<file path="src/rtl/can_rx_packer.sv">
// Stages one received CAN/CAN FD frame (header plus up to 64 data bytes) and, once the
// frame is validated, writes it to the RX FIFO as one contiguous burst of 32-bit words.
module can_rx_packer #(
    parameter int MAX_WORDS = 15
) (
    input  logic        clk_i,
    input  logic        rst_i,
    input  logic        reset_mode_i,
    input  logic        sof_i,
    input  logic        hdr_valid_i,
    input  logic [28:0] id_i,
    input  logic        ide_i,
    input  logic        rtr_i,
    input  logic        fdf_i,
    input  logic        brs_i,
    input  logic        esi_i,
    input  logic [3:0]  dlc_i,
    input  logic        byte_valid_i,
    input  logic [7:0]  byte_data_i,
    input  logic        frame_ok_i,
    input  logic        frame_err_i,
    output logic        wr_o,
    output logic [31:0] data_in_o,
    output logic        busy_o,
    output logic        drop_o,
    output logic [1:0]  drop_cause_o
);
    // state | meaning
    // IDLE  | waiting for sof
    // HDR   | frame started, waiting for header fields
    // DATA  | collecting bytes until frame_ok / frame_err
    // BURST | streaming the validated message into the FIFO
    typedef enum logic [1:0] {S_IDLE, S_HDR, S_DATA, S_BURST} state_t;

    localparam logic [4:0] MAX_W = 5'(MAX_WORDS);

    state_t          state_q, state_d;
    logic [6:0]      cnt_q, cnt_d, cnt_inc, exp_bytes;
    logic [4:0]      idx_q, idx_d, words;
    logic [28:0]     id_q, id_d;
    logic [4:0]      fmt_q, fmt_d;   // {fdf, brs, esi, ide, rtr}
    logic [3:0]      dlc_q, dlc_d;
    logic            wr_q, wr_d, drop_q, drop_d;
    logic [1:0]      cause_q, cause_d;
    logic [31:0]     data_q, data_d, word_sel;
    logic [3:0][7:0] mem_q [16];
    logic            mem_clr, mem_wr;
    logic [3:0]      data_idx;

    always_comb begin
        exp_bytes = 7'd0;
        if (fmt_q[0] && !fmt_q[4]) begin
            exp_bytes = 7'd0;
        end else if (dlc_q <= 4'd8) begin
            exp_bytes = {3'b000, dlc_q};
        end else if (!fmt_q[4]) begin
            exp_bytes = 7'd8;
        end else begin
            case (dlc_q)
                4'd9:    exp_bytes = 7'd12;
                4'd10:   exp_bytes = 7'd16;
                4'd11:   exp_bytes = 7'd20;
                4'd12:   exp_bytes = 7'd24;
                4'd13:   exp_bytes = 7'd32;
                4'd14:   exp_bytes = 7'd48;
                default: exp_bytes = 7'd64;
            endcase
        end
    end

    assign words    = 5'd2 + 5'((exp_bytes + 7'd3) >> 2);
    assign cnt_inc  = (byte_valid_i && cnt_q != 7'd127) ? cnt_q + 7'd1 : cnt_q;
    assign data_idx = 4'(idx_q - 5'd2);

    always_comb begin
        case (idx_q)
            5'd0:    word_sel = {23'h0, fmt_q, dlc_q};
            5'd1:    word_sel = fmt_q[1] ? {3'h0, id_q} : {21'h0, id_q[10:0]};
            default: word_sel = mem_q[data_idx];
        endcase
    end

    always_comb begin
        state_d = state_q;
        cnt_d   = cnt_q;
        idx_d   = idx_q;
        id_d    = id_q;
        fmt_d   = fmt_q;
        dlc_d   = dlc_q;
        wr_d    = 1'b0;
        data_d  = data_q;
        drop_d  = 1'b0;
        cause_d = cause_q;
        mem_clr = 1'b0;
        mem_wr  = 1'b0;
        case (state_q)
            S_IDLE: begin
                if (sof_i) begin
                    state_d = S_HDR;
                    cnt_d   = 7'd0;
                    mem_clr = 1'b1;
                end
            end
            S_HDR: begin
                if (frame_err_i) begin
                    state_d = S_IDLE;
                    drop_d  = 1'b1;
                    cause_d = 2'd0;
                end else if (frame_ok_i) begin
                    state_d = S_IDLE;
                    drop_d  = 1'b1;
                    cause_d = 2'd1;
                end else if (sof_i) begin
                    cnt_d   = 7'd0;
                    mem_clr = 1'b1;
                    drop_d  = 1'b1;
                    cause_d = 2'd0;
                end else if (hdr_valid_i) begin
                    state_d = S_DATA;
                    id_d    = id_i;
                    fmt_d   = {fdf_i, brs_i, esi_i, ide_i, rtr_i};
                    dlc_d   = dlc_i;
                end
            end
            S_DATA: begin
                mem_wr = byte_valid_i && (cnt_q < exp_bytes);
                cnt_d  = cnt_inc;
                if (frame_err_i) begin
                    state_d = S_IDLE;
                    drop_d  = 1'b1;
                    cause_d = 2'd0;
                end else if (frame_ok_i) begin
                    if (cnt_inc != exp_bytes) begin
                        state_d = S_IDLE;
                        drop_d  = 1'b1;
                        cause_d = 2'd1;
                    end else if (words > MAX_W) begin
                        state_d = S_IDLE;
                        drop_d  = 1'b1;
                        cause_d = 2'd2;
                    end else begin
                        state_d = S_BURST;
                        idx_d   = 5'd0;
                    end
                end else if (sof_i) begin
                    state_d = S_HDR;
                    cnt_d   = 7'd0;
                    mem_clr = 1'b1;
                    drop_d  = 1'b1;
                    cause_d = 2'd0;
                end
            end
            S_BURST: begin
                wr_d   = 1'b1;
                data_d = word_sel;
                idx_d  = idx_q + 5'd1;
                if (idx_q == words - 5'd1) begin
                    state_d = S_IDLE;
                end
                if (sof_i) begin
                    drop_d  = 1'b1;
                    cause_d = 2'd3;
                end
            end
            default: state_d = S_IDLE;
        endcase
    end

    always_ff @(posedge clk_i) begin
        if (rst_i || reset_mode_i) begin
            state_q <= S_IDLE;
            cnt_q   <= 7'd0;
            idx_q   <= 5'd0;
            id_q    <= 29'd0;
            fmt_q   <= 5'd0;
            dlc_q   <= 4'd0;
            wr_q    <= 1'b0;
            data_q  <= 32'd0;
            drop_q  <= 1'b0;
            cause_q <= 2'd0;
        end else begin
            state_q <= state_d;
            cnt_q   <= cnt_d;
            idx_q   <= idx_d;
            id_q    <= id_d;
            fmt_q   <= fmt_d;
            dlc_q   <= dlc_d;
            wr_q    <= wr_d;
            data_q  <= data_d;
            drop_q  <= drop_d;
            cause_q <= cause_d;
        end
    end

    // Cleared at every frame start so bytes beyond the last received one read back as 0.
    always_ff @(posedge clk_i) begin
        if (rst_i || reset_mode_i || mem_clr) begin
            for (int w = 0; w < 16; w++) begin
                mem_q[w] <= '0;
            end
        end else if (mem_wr) begin
            mem_q[cnt_q[5:2]][cnt_q[1:0]] <= byte_data_i;
        end
    end

    assign wr_o         = wr_q;
    assign data_in_o    = data_q;
    assign busy_o       = (state_q != S_IDLE);
    assign drop_o       = drop_q;
    assign drop_cause_o = cause_q;
endmodule
</file>
<file path="config.mk">
export PLATFORM = asap7
export DESIGN_NAME = can_rx_packer
export DESIGN_NICKNAME = d
export VERILOG_FILES = /design/src/rtl/can_rx_packer.sv
export SDC_FILE = /design/constraint.sdc
export NUM_CORES = 1
export LEC_CHECK = 0
export ABC_AREA = 1
export BUFFER_PORTS_ARGS = -buffer_cell BUFx4_ASAP7_75t_R
export CORE_ASPECT_RATIO = 1.1
export CORE_MARGIN = 1.5
export CORE_UTILIZATION = 45
export CORNER = WC
export CTS_CLUSTER_DIAMETER = 50
export DETAILED_ROUTE_END_ITERATION = 8
export GPL_ROUTABILITY_DRIVEN = 0
export SLEW_MARGIN = 20
export SYNTH_ARGS = -nofsm -noshare
export SYNTH_HDL_FRONTEND = slang
export SYNTH_SLANG_ARGS = --single-unit
</file>
<file path="constraint.sdc">
# times in ps, capacitances in fF
create_clock -name clk_i -period 740 [get_ports clk_i]
set_input_delay 37 -clock clk_i [delete_from_list [all_inputs] [get_ports clk_i]]
set_output_delay 37 -clock clk_i [all_outputs]
set_load 5 [all_outputs]
</file>
==> results by group, run 1 <==
Status
  • Status: finished clean

Synthesis
  • Share of the synthesized area in the top cell type: 36.8%
  • Synth async-reset ratio: 0%
  • Main synth FF type: DFFHQNx1
  • Area contributors post-synth: DFFHQNx1, NAND3x1, OAI21x1
  • Synthesized area: 475 um2
  • Yosys top cell by area: DFFHQNx1
  • Mapped Nets: 3328
  • Distinct cells, synth: 41
  • Register area share after synthesis: 36.8%
  • Flops & latches, synth: 600
  • Syn Area/Cell: 0.145 um2
  • Syn. warnings: 1
  • Mapped Cells: 3274

GRT
  • Largest net degree at the start of global routing: 65
  • First-pass GRT wire length: 16900 um
  • GRT Util Overall: 10.6%
  • Vias in the first global route: 28.0k
  • Grt ovf: 0

Setup path
  • Crit. End Element: flip-flop
  • Crit path max fanout: 28
  • CP required: 842 ps
  • Kind of critical path: reg -> reg
  • Data arrival, critical path: 808 ps
  • CP startpoint kind: flip-flop

CTS
  • CTS H-tree depth: 2
  • Post-CTS Setup Inserts: 0
  • Clock slew at reported path FFs: 24 ps
  • CTS Buffer Depth: 3
  • CTS tree: done
  • Total CTS buffers: 35
  • Clk root buf: BUFx8
  • CTS Sinks: 600
  • Skew-Pair Late Insertion Delay: 136 ps

Floorplanning
  • Core footprint: 1040 um2
  • Die X: 34.0 um
  • Die area: 1260 um2
  • Chip Height: 37.1 um
  • Row cnt: 125
  • IO Pins: 91
  • Starting Density: 45.5%

Finish
  • Antenna diodes: 0
  • Most common cell after layout, fill and taps aside: OAI21x1
  • Most frequent cells in the layout: OAI21x1, DFFHQNx1, NAND3x1
  • Nets@finish: 3377
  • Share of layout cells above drive strength 1: 18.8%
  • Syn-to-layout area delta: 4.50%

Pwr
  • Combinational Power Share: 5.0%
  • Worst vdd ir: 1800 uV
  • Part of the power in registers: 54.9%
  • Sw frac: 22.5%
  • Net Switching: 310 uW
  • Power Internal: 1.07 mW
  • P_leak: 6140 nW
  • Clock network power share: 40.2%
  • Pwr/cell area: 2780 nW/um2
  • Overall Power: 1.38 mW

Timing
  • Period minus WS final: 706 ps
  • Unrepaired setup endpoints after global routing: false
  • Clock Skew: 13.4 ps
  • Worst Max-Slew Pin Slew: 247 ps
  • Relative slew margins: 22.7%
  • Final setup violation count: 0
  • Worst setup slack after layout: 33.7 ps
  • Fin. Hold Viols: 0
  • TNS Setup: 0 ps
  • Final period utilization: 95.4%
  • Highest Clock Rate: 1420 MHz
  • Final slew viol count: 0

Job
  • Max Cap Viol: 0

Detailed routing
  • Vias per cell: 8.45
  • Wire per inst: 3.10 um
  • Routed wire length: 11300 um
  • DRC Markers: 0
  • Initial DRC Count: 664
  • TritonRoute pass-1 iters: 4
  • Routed Antenna Nets: 0
  • Vias: 30.9k

Min path
  • Worst hold path class: in -> reg

Placed design
  • DPL Wire Length: 7890 um
  • Number of port buffers: 90
  • Post-place setup slack: 60.8 ps
==> layout make-up <==
type / instances / area (um2)
Inverter: 383 / 17.2
Fill cell: 4886 / 548
Clock inverter: 3 / 0.292
Multi-Input combinational cell: 1983 / 252
Timing Repair Buffer: 320 / 29.9
Tap cell: 313 / 9.13
Sequential cell: 600 / 175
Clock buffer: 58 / 13.5
==> power by group through the flow <==
stage	combinational (mW)	clock, mW	sequential [mW]
floorplan	0.0515	0	0.785
global placement	0.0616	0	0.785
detailed placement	0.0619	0	0.785
CTS	0.0677	0.560	0.759
global route	0.0711	0.582	0.758
finish	0.0686	0.555	0.759
==> through the flow <==
step	hold slack, ps	util [%]	std cells	area [um2]
2_1_floorplan	62.3	-	3274	475
3_3_place_gp	75.4	45.5	3510	476
3_5_place_dp	75.8	45.5	3510	476
4_1_cts	2.51	47.4	3653	495
5_1_grt	4.00	47.6	3660	497
6_report	10.9	47.6	3660	497
==> flip-flops by register name (all words and copies together), names as in the netlist <==
name	count
wr_o	1
id_q	29
dlc_q	4
data_in_o	32
drop_o	1
cnt_q	7
fmt_q	5
mem_q	512
state_q	2
drop_cause_o	2
idx_q	5
==> routing by layer <==
layer,vias up,track usage (%),wire length (um)
M1,11400,-,-
M6,0,0,4
M2,17900,25.7,4630
M4,109,1.88,881
M3,1502,22.0,5640
M5,3,1.40,182
M7,-,0,0
==> Yosys cell counts, drive strengths merged, types with 9 or more instances <==
cell	n
OAI21	638
DFFHQN	600
NAND3	522
INV	383
BUF	308
OAI22	108
OA21	104
AO21	81
NOR2	77
AO221	74
AND2	56
AO22	47
OA211	47
NAND2	46
AOI21	45
OR3	44
AND3	35
AOI22	18
XOR2	12
NOR3	11
AOI221	9
==> repair_timing <==
item                                   CTS  global route
hold buffers                            82             3
resized for setup                        0             0
endpoints found under the hold margin   91             8
==> final timing paths <==
check / from / to / slack (ps) / depth (start not counted)
setup / recovery: fmt_q[4]$_SDFFE_PP0P_ / mem_q[10][15]$_SDFFCE_PN0P_ / 34 / 13
hold / removal: byte_data_i[5] / mem_q[7][29]$_SDFFCE_PN0P_ / 11 / 3
setup reg to reg: fmt_q[4]$_SDFFE_PP0P_ / mem_q[10][15]$_SDFFCE_PN0P_ / 34 / 13
hold reg to reg: mem_q[1][22]$_SDFFCE_PN0P_ / mem_q[1][22]$_SDFFCE_PN0P_ / 76 / 1
==> kinds of logic after synthesis <==
| group | count (synthesis) | share of synthesized area [%] |
|---|---|---|
| xor gates and xnor gates | 14 | 0.472 |
| and+or+nand+nor | 792 | 22.9 |
| AOI/OAI and AO/OA | 1177 | 29.6 |
| buffers and inverters | 691 | 10.2 |
| DFF | 600 | 36.8 |
==> critical path, cell delays in order (launching register included) <==
cell	delay (ps)
DFFHQNx1	106
NAND2x1	59
NAND2x1	27
AOI21x1	46
INVx1	46
AOI22x1	30
AO21x1	37
AOI21x1	37
BUFx2	52
NOR3x1	23
BUFx6f	41
BUFx6f	74
NAND3x1	35
OAI21x1	17
Note: power is estimated with default switching activity, not from simulation.
==> run 2: changes to the inputs <==
- CORE_MARGIN: 1.5 -> 0.5
- clock period: 740 -> 710 ps (I/O delays scaled with it)
==> results by group, run 2 (same netlist as run 1, synthesis figures left out) <==
Pwr
  • Worst vdd ir: 1810 uV (+0.67%)
  • Overall Power: 1.49 mW (+8.0%)
  • P_leak: 6210 nW (+1.2%)
  • Pwr/cell area: 2990 nW/um2 (+7.3%)

Setup path
  • Data arrival, critical path: 789 ps (-19 ps)
  • Crit path cell chain: NAND2x1 -> AND3x1 -> NOR2x2 -> INVx3 -> NAND2x1 -> OAI21x1 -> AO21x1 -> AOI21x1 -> BUFx2 -> NOR3x1 -> BUFx6f -> BUFx5 -> NAND3x1 -> OAI21x1
  • CP peak stage delay: 107 ps (about the same)
  • Worst reg2reg startpoint: fmt_q[4]$_SDFFE_PP0P_
  • Worst reg2reg endpoint: mem_q[1][1]$_SDFFCE_PN0P_
  • CP startpoint kind: flip-flop
  • CP required: 816 ps (-26 ps)
  • Flop-to-flop setup slack: 27 ps (-7 ps)
  • Slowest cell on crit path: DFFHQNx1
  • R2R depth: 14 (+1)
  • Kind of critical path: reg -> reg
  • Crit. End Element: flip-flop
  • Crit path max fanout: 23 (-18%)

Floorplanning
  • Chip Height: 35.1 um (-5.4%)
  • Die X: 32.0 um (-5.9%)
  • IO Pins: 91 (unchanged)
  • Row cnt: 126 (+0.80%)
  • Die area: 1120 um2 (-11%)
  • Starting Density: 45.2% (-0.36 points)
  • Core footprint: 1050 um2 (+0.80%)

CTS
  • CTS Buffer Depth: 3 (unchanged)
  • Clock slew at reported path FFs: 23 ps (about the same)
  • CTS Sinks: 600 (unchanged)
  • CTS H-tree depth: 2 (unchanged)
  • Post-CTS Setup Inserts: 0 (unchanged)
  • Clk root buf: BUFx8
  • Total CTS buffers: 35 (unchanged)
  • CTS tree: done
  • Skew-Pair Late Insertion Delay: 137 ps (about the same)

Timing
  • Period minus WS final: 683 ps (-23.2 ps)
  • Worst Max-Slew Pin Slew: 246 ps (-1.20 ps)
  • Final slew viol count: 0 (unchanged)
  • Fin. Hold Viols: 0 (unchanged)
  • Relative slew margins: 23.0% (+0.37 points)
  • Unrepaired setup endpoints after global routing: false
  • Clock Skew: 13.9 ps (+0.457 ps)
  • TNS Setup: 0 ps (unchanged)
  • Final period utilization: 96.2% (+0.77 points)
  • Highest Clock Rate: 1460 MHz (+3.4%)
  • Final setup violation count: 0 (unchanged)

GRT
  • GRT Util Overall: 12.3% (+1.7 points)
  • Vias in the first global route: 28.5k (+1.9%)
  • First-pass GRT wire length: 17200 um (+2.0%)
  • Grt ovf: 0 (unchanged)
  • Largest net degree at the start of global routing: 96 (+48%)

Placed design
  • Number of port buffers: 90 (unchanged)
  • DPL Wire Length: 7910 um (+0.28%)

Min path
  • Worst hold stages: 4 (+1)
  • Hold Path End: cnt_q[3]$_SDFFE_PP0P_
  • Hold_sp: reset_mode_i
  • Worst hold path class: in -> reg

Detailed routing
  • TritonRoute pass-1 iters: 6 (+2)
  • Vias per cell: 8.52 (+0.80%)
  • Initial DRC Count: 663 (-0.15%)
  • Routed wire length: 11600 um (+2.7%)
  • Wire per inst: 3.16 um (+2.1%)
  • DRC Markers: 0 (unchanged)
  • Vias: 31.4k (+1.4%)
  • Routed Antenna Nets: 0 (unchanged)

Finish
  • Antenna diodes: 0 (unchanged)
  • Share of layout cells above drive strength 1: 19.3% (+0.46 points)
  • Most frequent cells in the layout: OAI21x1, DFFHQNx1, NAND3x1
  • Syn-to-layout area delta: 5.21%
  • Nets@finish: 3396 (+0.56%)
  • Number of flip-flops under the largest register name: 512 (unchanged)
  • Biggest register: mem_q
  • Filler cells: 4987 (+2.1%)
  • Most common cell after layout, fill and taps aside: OAI21x1

Job
  • Max Cap Viol: 0 (unchanged)

Status
  • Status: finished clean
[run 2: cell types whose count changed in the layout (fill, tap and decap cells not counted), sizes merged]
cell  previous run  this run
BUF            378       392
INV            386       391
[run 2: cell type report]
type / count / area [um2] / area share [%]
Clock buffer: 53 / 14.7 / 2.94
Clock inverter: 8 / 0.656 / 0.131
Inverter: 383 / 17.2 / 3.43
Multi-Input combinational cell: 1983 / 252 / 50.3
Sequential cell: 600 / 175 / 35.0
Tap cell: 316 / 9.21 / 1.84
Timing Repair Buffer: 339 / 31.6 / 6.32
[run 2: where the power goes]
| part | switching, mW | internal, mW | leakage [nW] | total, mW |
|---|---|---|---|---|
| Sequential | 0.000185 | 0.789 | 1500 | 0.791 |
| Clock | 0.283 | 0.346 | 327 | 0.629 |
| Combinational | 0.0502 | 0.0189 | 4380 | 0.0734 |
[run 2: repair_timing]
| action | in CTS | in global routing |
|---|---|---|
| hold buffers | 85 | 4 |
| setup endpoints to repair | 0 | 5 |
| gates resized for setup | 0 | 2 |
| hold endpoints to repair | 62 | 18 |
[run 2: how the worst max path moves through the flow]
stage / startpoint / end / cells past startpoint
after CTS: fmt_q[4]$_SDFFE_PP0P_ / mem_q[3][7]$_SDFFCE_PN0P_ / 14
after detailed placement: fmt_q[4]$_SDFFE_PP0P_ / mem_q[7][2]$_SDFFCE_PN0P_ / 14
after global routing: fmt_q[4]$_SDFFE_PP0P_ / mem_q[1][5]$_SDFFCE_PN0P_ / 14
final: fmt_q[4]$_SDFFE_PP0P_ / mem_q[1][1]$_SDFFCE_PN0P_ / 14
after global placement: fmt_q[4]$_SDFFE_PP0P_ / mem_q[3][7]$_SDFFCE_PN0P_ / 14
after floorplan: dlc_q[3]$_SDFFE_PP0P_ / mem_q[2][24]$_SDFFCE_PN0P_ / 14
[run 2: routing by layer]
metal | part of all wire, % | vias up | wire length (um) | GRT usage (%)
M7 | 0 | - | 0 | 0
M5 | 2.0 | 0 | 228 | 1.77
M3 | 51 | 1738 | 5910 | 26.4
M1 | - | 11500 | - | -
M2 | 39 | 18000 | 4490 | 29.0
M6 | 0 | 0 | 0 | 0
M4 | 8.7 | 134 | 1010 | 2.20
[run 2: critical path, delay by kind of cell, from the launching register on]
kind | cells | cell delay (ps)
AOI/OAI and AO/OA | 4 | 104
buffers and inverters | 4 | 196
DFF | 1 | 107
and+or+nand+nor | 6 | 223
[run 2: per-stage QoR]
stage | cell area, um2 | hold WS, ps | setup WS, ps | cells | utilization [%]
CTS | 498 | 0.717 | 30.4 | 3674 | 47.4
global placement | 477 | 74.7 | 48.2 | 3528 | 45.3
global route | 500 | 3.95 | 5.42 | 3682 | 47.5
floorplan | 475 | 60.8 | 70.0 | 3274 | -
finish | 500 | 9.42 | 26.9 | 3682 | 47.5
detailed placement | 477 | 75.8 | 39.3 | 3528 | 45.3
==> run 3: changes to the inputs <==
- CTS_CLUSTER_DIAMETER: 50 -> 40
- PLACE_DENSITY: default -> 0.74
==> results by group, run 3 (same netlist as run 1, synthesis figures left out) <==
Status
  • Status: finished clean

Timing
  • Final setup violation count: 0 (unchanged)
  • Relative slew margins: 21.5% (-1.5 points)
  • Period minus WS final: 688 ps (+4.45 ps)
  • Hold Slack: 7.86 ps (-1.57 ps)
  • TNS Setup: 0 ps (unchanged)
  • Fin. Hold Viols: 0 (unchanged)
  • Clock Skew: 16.1 ps (+2.24 ps)
  • Worst Max-Slew Pin Slew: 251 ps (+4.87 ps)
  • Highest Clock Rate: 1450 MHz (-0.65%)
  • Final period utilization: 96.8% (+0.63 points)
  • Final slew viol count: 0 (unchanged)

Job
  • Max Cap Viol: 0 (unchanged)

Setup path
  • Slowest cell on crit path: DFFHQNx1
  • CP required: 817 ps (about the same)
  • Crit path max fanout: 32 (+39%)
  • Crit path cell chain: NAND2x1 -> AND3x1 -> NOR2x2 -> INVx3 -> NAND2x1 -> OAI21x1 -> AO21x1 -> AOI21x1 -> BUFx3 -> NOR3x1 -> BUFx6f -> BUFx6f -> NAND3x1 -> OAI21x1
  • CP peak stage delay: 112 ps (+6 ps)
  • Crit. End Element: flip-flop
  • Kind of critical path: reg -> reg
  • Data arrival, critical path: 794 ps (+5 ps)
  • CP startpoint kind: flip-flop

Pwr
  • Power Internal: 1.11 mW (-3.6%)
  • P_leak: 6100 nW (-1.8%)
  • Worst vdd ir: 2320 uV (+28%)
  • Combinational Power Share: 4.7% (-0.2 points)
  • Part of the power in registers: 54.6% (+1.6 points)
  • Clock network power share: 40.8% (-1.3 points)
  • Net Switching: 331 uW (-0.86%)
  • Sw frac: 22.8% (+0.49 points)
  • Pwr/cell area: 2930 nW/um2 (-2.0%)

Floorplanning
  • Die area: 1120 um2 (unchanged)
  • Row cnt: 126 (unchanged)
  • IO Pins: 91 (unchanged)
  • Die X: 32.0 um (unchanged)
  • Chip Height: 35.1 um (unchanged)
  • Starting Density: 45.2% (unchanged)
  • Core footprint: 1050 um2 (unchanged)

GRT
  • GRT Util Overall: 10.9% (-1.3 points)
  • Grt ovf: 0 (unchanged)
  • First-pass GRT wire length: 15700 um (-8.6%)
  • Vias in the first global route: 27.4k (-4.0%)
  • Largest net degree at the start of global routing: 104 (+8.3%)

CTS
  • Total CTS buffers: 34 (-2.9%)
  • CTS Buffer Depth: 3 (unchanged)
  • CTS Sinks: 600 (unchanged)
  • Clk root buf: BUFx8
  • CTS H-tree depth: 2 (unchanged)
  • CTS tree: done
  • Clock slew at reported path FFs: 24 ps (about the same)
  • Skew-Pair Late Insertion Delay: 140 ps (+3 ps)

Finish
  • Most common cell after layout, fill and taps aside: OAI21x1
  • Share of layout cells above drive strength 1: 18.1% (-1.2 points)
  • Number of flip-flops under the largest register name: 512 (unchanged)
  • Biggest register: mem_q
  • Antenna diodes: 0 (unchanged)
  • Nets@finish: 3346 (-1.5%)
  • Most frequent cells in the layout: OAI21x1, DFFHQNx1, NAND3x1
  • Syn-to-layout area delta: 4.15%

Detailed routing
  • DRC Markers: 0 (unchanged)
  • Vias: 30.6k (-2.5%)
  • Initial DRC Count: 717 (+8.1%)
  • Wire per inst: 2.83 um (-11%)
  • Vias per cell: 8.42 (-1.1%)
  • Routed wire length: 10300 um (-12%)
  • Routed Antenna Nets: 0 (unchanged)
  • TritonRoute pass-1 iters: 4 (-2)

Placed design
  • Number of port buffers: 90 (unchanged)
  • DPL Wire Length: 6880 um (-13%)

Min path
  • Worst hold path class: in -> reg
==> run 3: cell types whose count changed in the layout (fill, tap and decap cells not counted), sizes merged <==
cell     change
INV          -3
BUF         -49
CKINVDC      +2
==> run 3: path summary, 6_finish.rpt <==
check | startpoint | endpoint | slack (ps) | cells after the start
max | fmt_q[4]$_SDFFE_PP0P_ | mem_q[6][29]$_SDFFCE_PN0P_ | 22 | 14
min | byte_data_i[6] | mem_q[3][30]$_SDFFCE_PN0P_ | 8 | 3
max reg2reg | fmt_q[4]$_SDFFE_PP0P_ | mem_q[6][29]$_SDFFCE_PN0P_ | 22 | 14
min reg2reg | mem_q[11][20]$_SDFFCE_PN0P_ | mem_q[11][20]$_SDFFCE_PN0P_ | 76 | 1
==> run 3: critical path, delay by kind of cell, from the launching register on <==
| kind | cells | cell delay (ps) |
|---|---|---|
| AO/OA/AOI/OAI | 4 | 99 |
| buffers and inverters | 4 | 180 |
| flip-flops | 1 | 112 |
| AND/OR/NAND/NOR | 6 | 236 |
==> run 3: area by class of cell <==
class | instances | area, um2
tap | 316 | 9.21
fill | 4862 | 558
inverter | 383 | 17.2
timing repair buffer | 290 | 27.3
clock inverter | 7 | 1.33
multi-input combinational | 1983 | 252
sequential | 600 | 175
clock buffer | 53 | 13.2
==> run 3: through the flow <==
step	std cells	power (mW)	utilization [%]	setup WS [ps]	area, um2
global route	3632	1.48	47.0	-0.950	495
detailed placement	3484	0.879	45.0	24.6	474
finish	3632	1.45	47.0	22.4	495
floorplan	3274	0.871	-	70.0	475
global placement	3484	0.879	45.0	29.2	474
CTS	3626	1.45	46.9	9.48	494
==> run 3: power groups by stage <==
stage	Clock [mW]	Sequential [mW]	Combinational, mW
detailed placement	0	0.818	0.0614
floorplan	0	0.818	0.0535
CTS	0.593	0.791	0.0675
global placement	0	0.818	0.0613
finish	0.590	0.790	0.0677
global route	0.616	0.790	0.0702
==> run 3: routing by layer <==
| layer | track usage, % | wire length, um | vias to the layer above |
|---|---|---|---|
| M5 | 1.51 | 170 | 2 |
| M1 | - | - | 11400 |
| M3 | 22.9 | 5210 | 1607 |
| M6 | 0 | 0 | 2 |
| M2 | 26.5 | 3920 | 17500 |
| M4 | 1.93 | 957 | 117 |
| M7 | 0 | 5 | - |
==> run 3: repair_timing <==
item	4_1_cts	5_1_grt
setup endpoints to repair	0	154
hold buffers	82	1
resized for setup	0	4
endpoints found under the hold margin	69	1
setup buffers	0	3
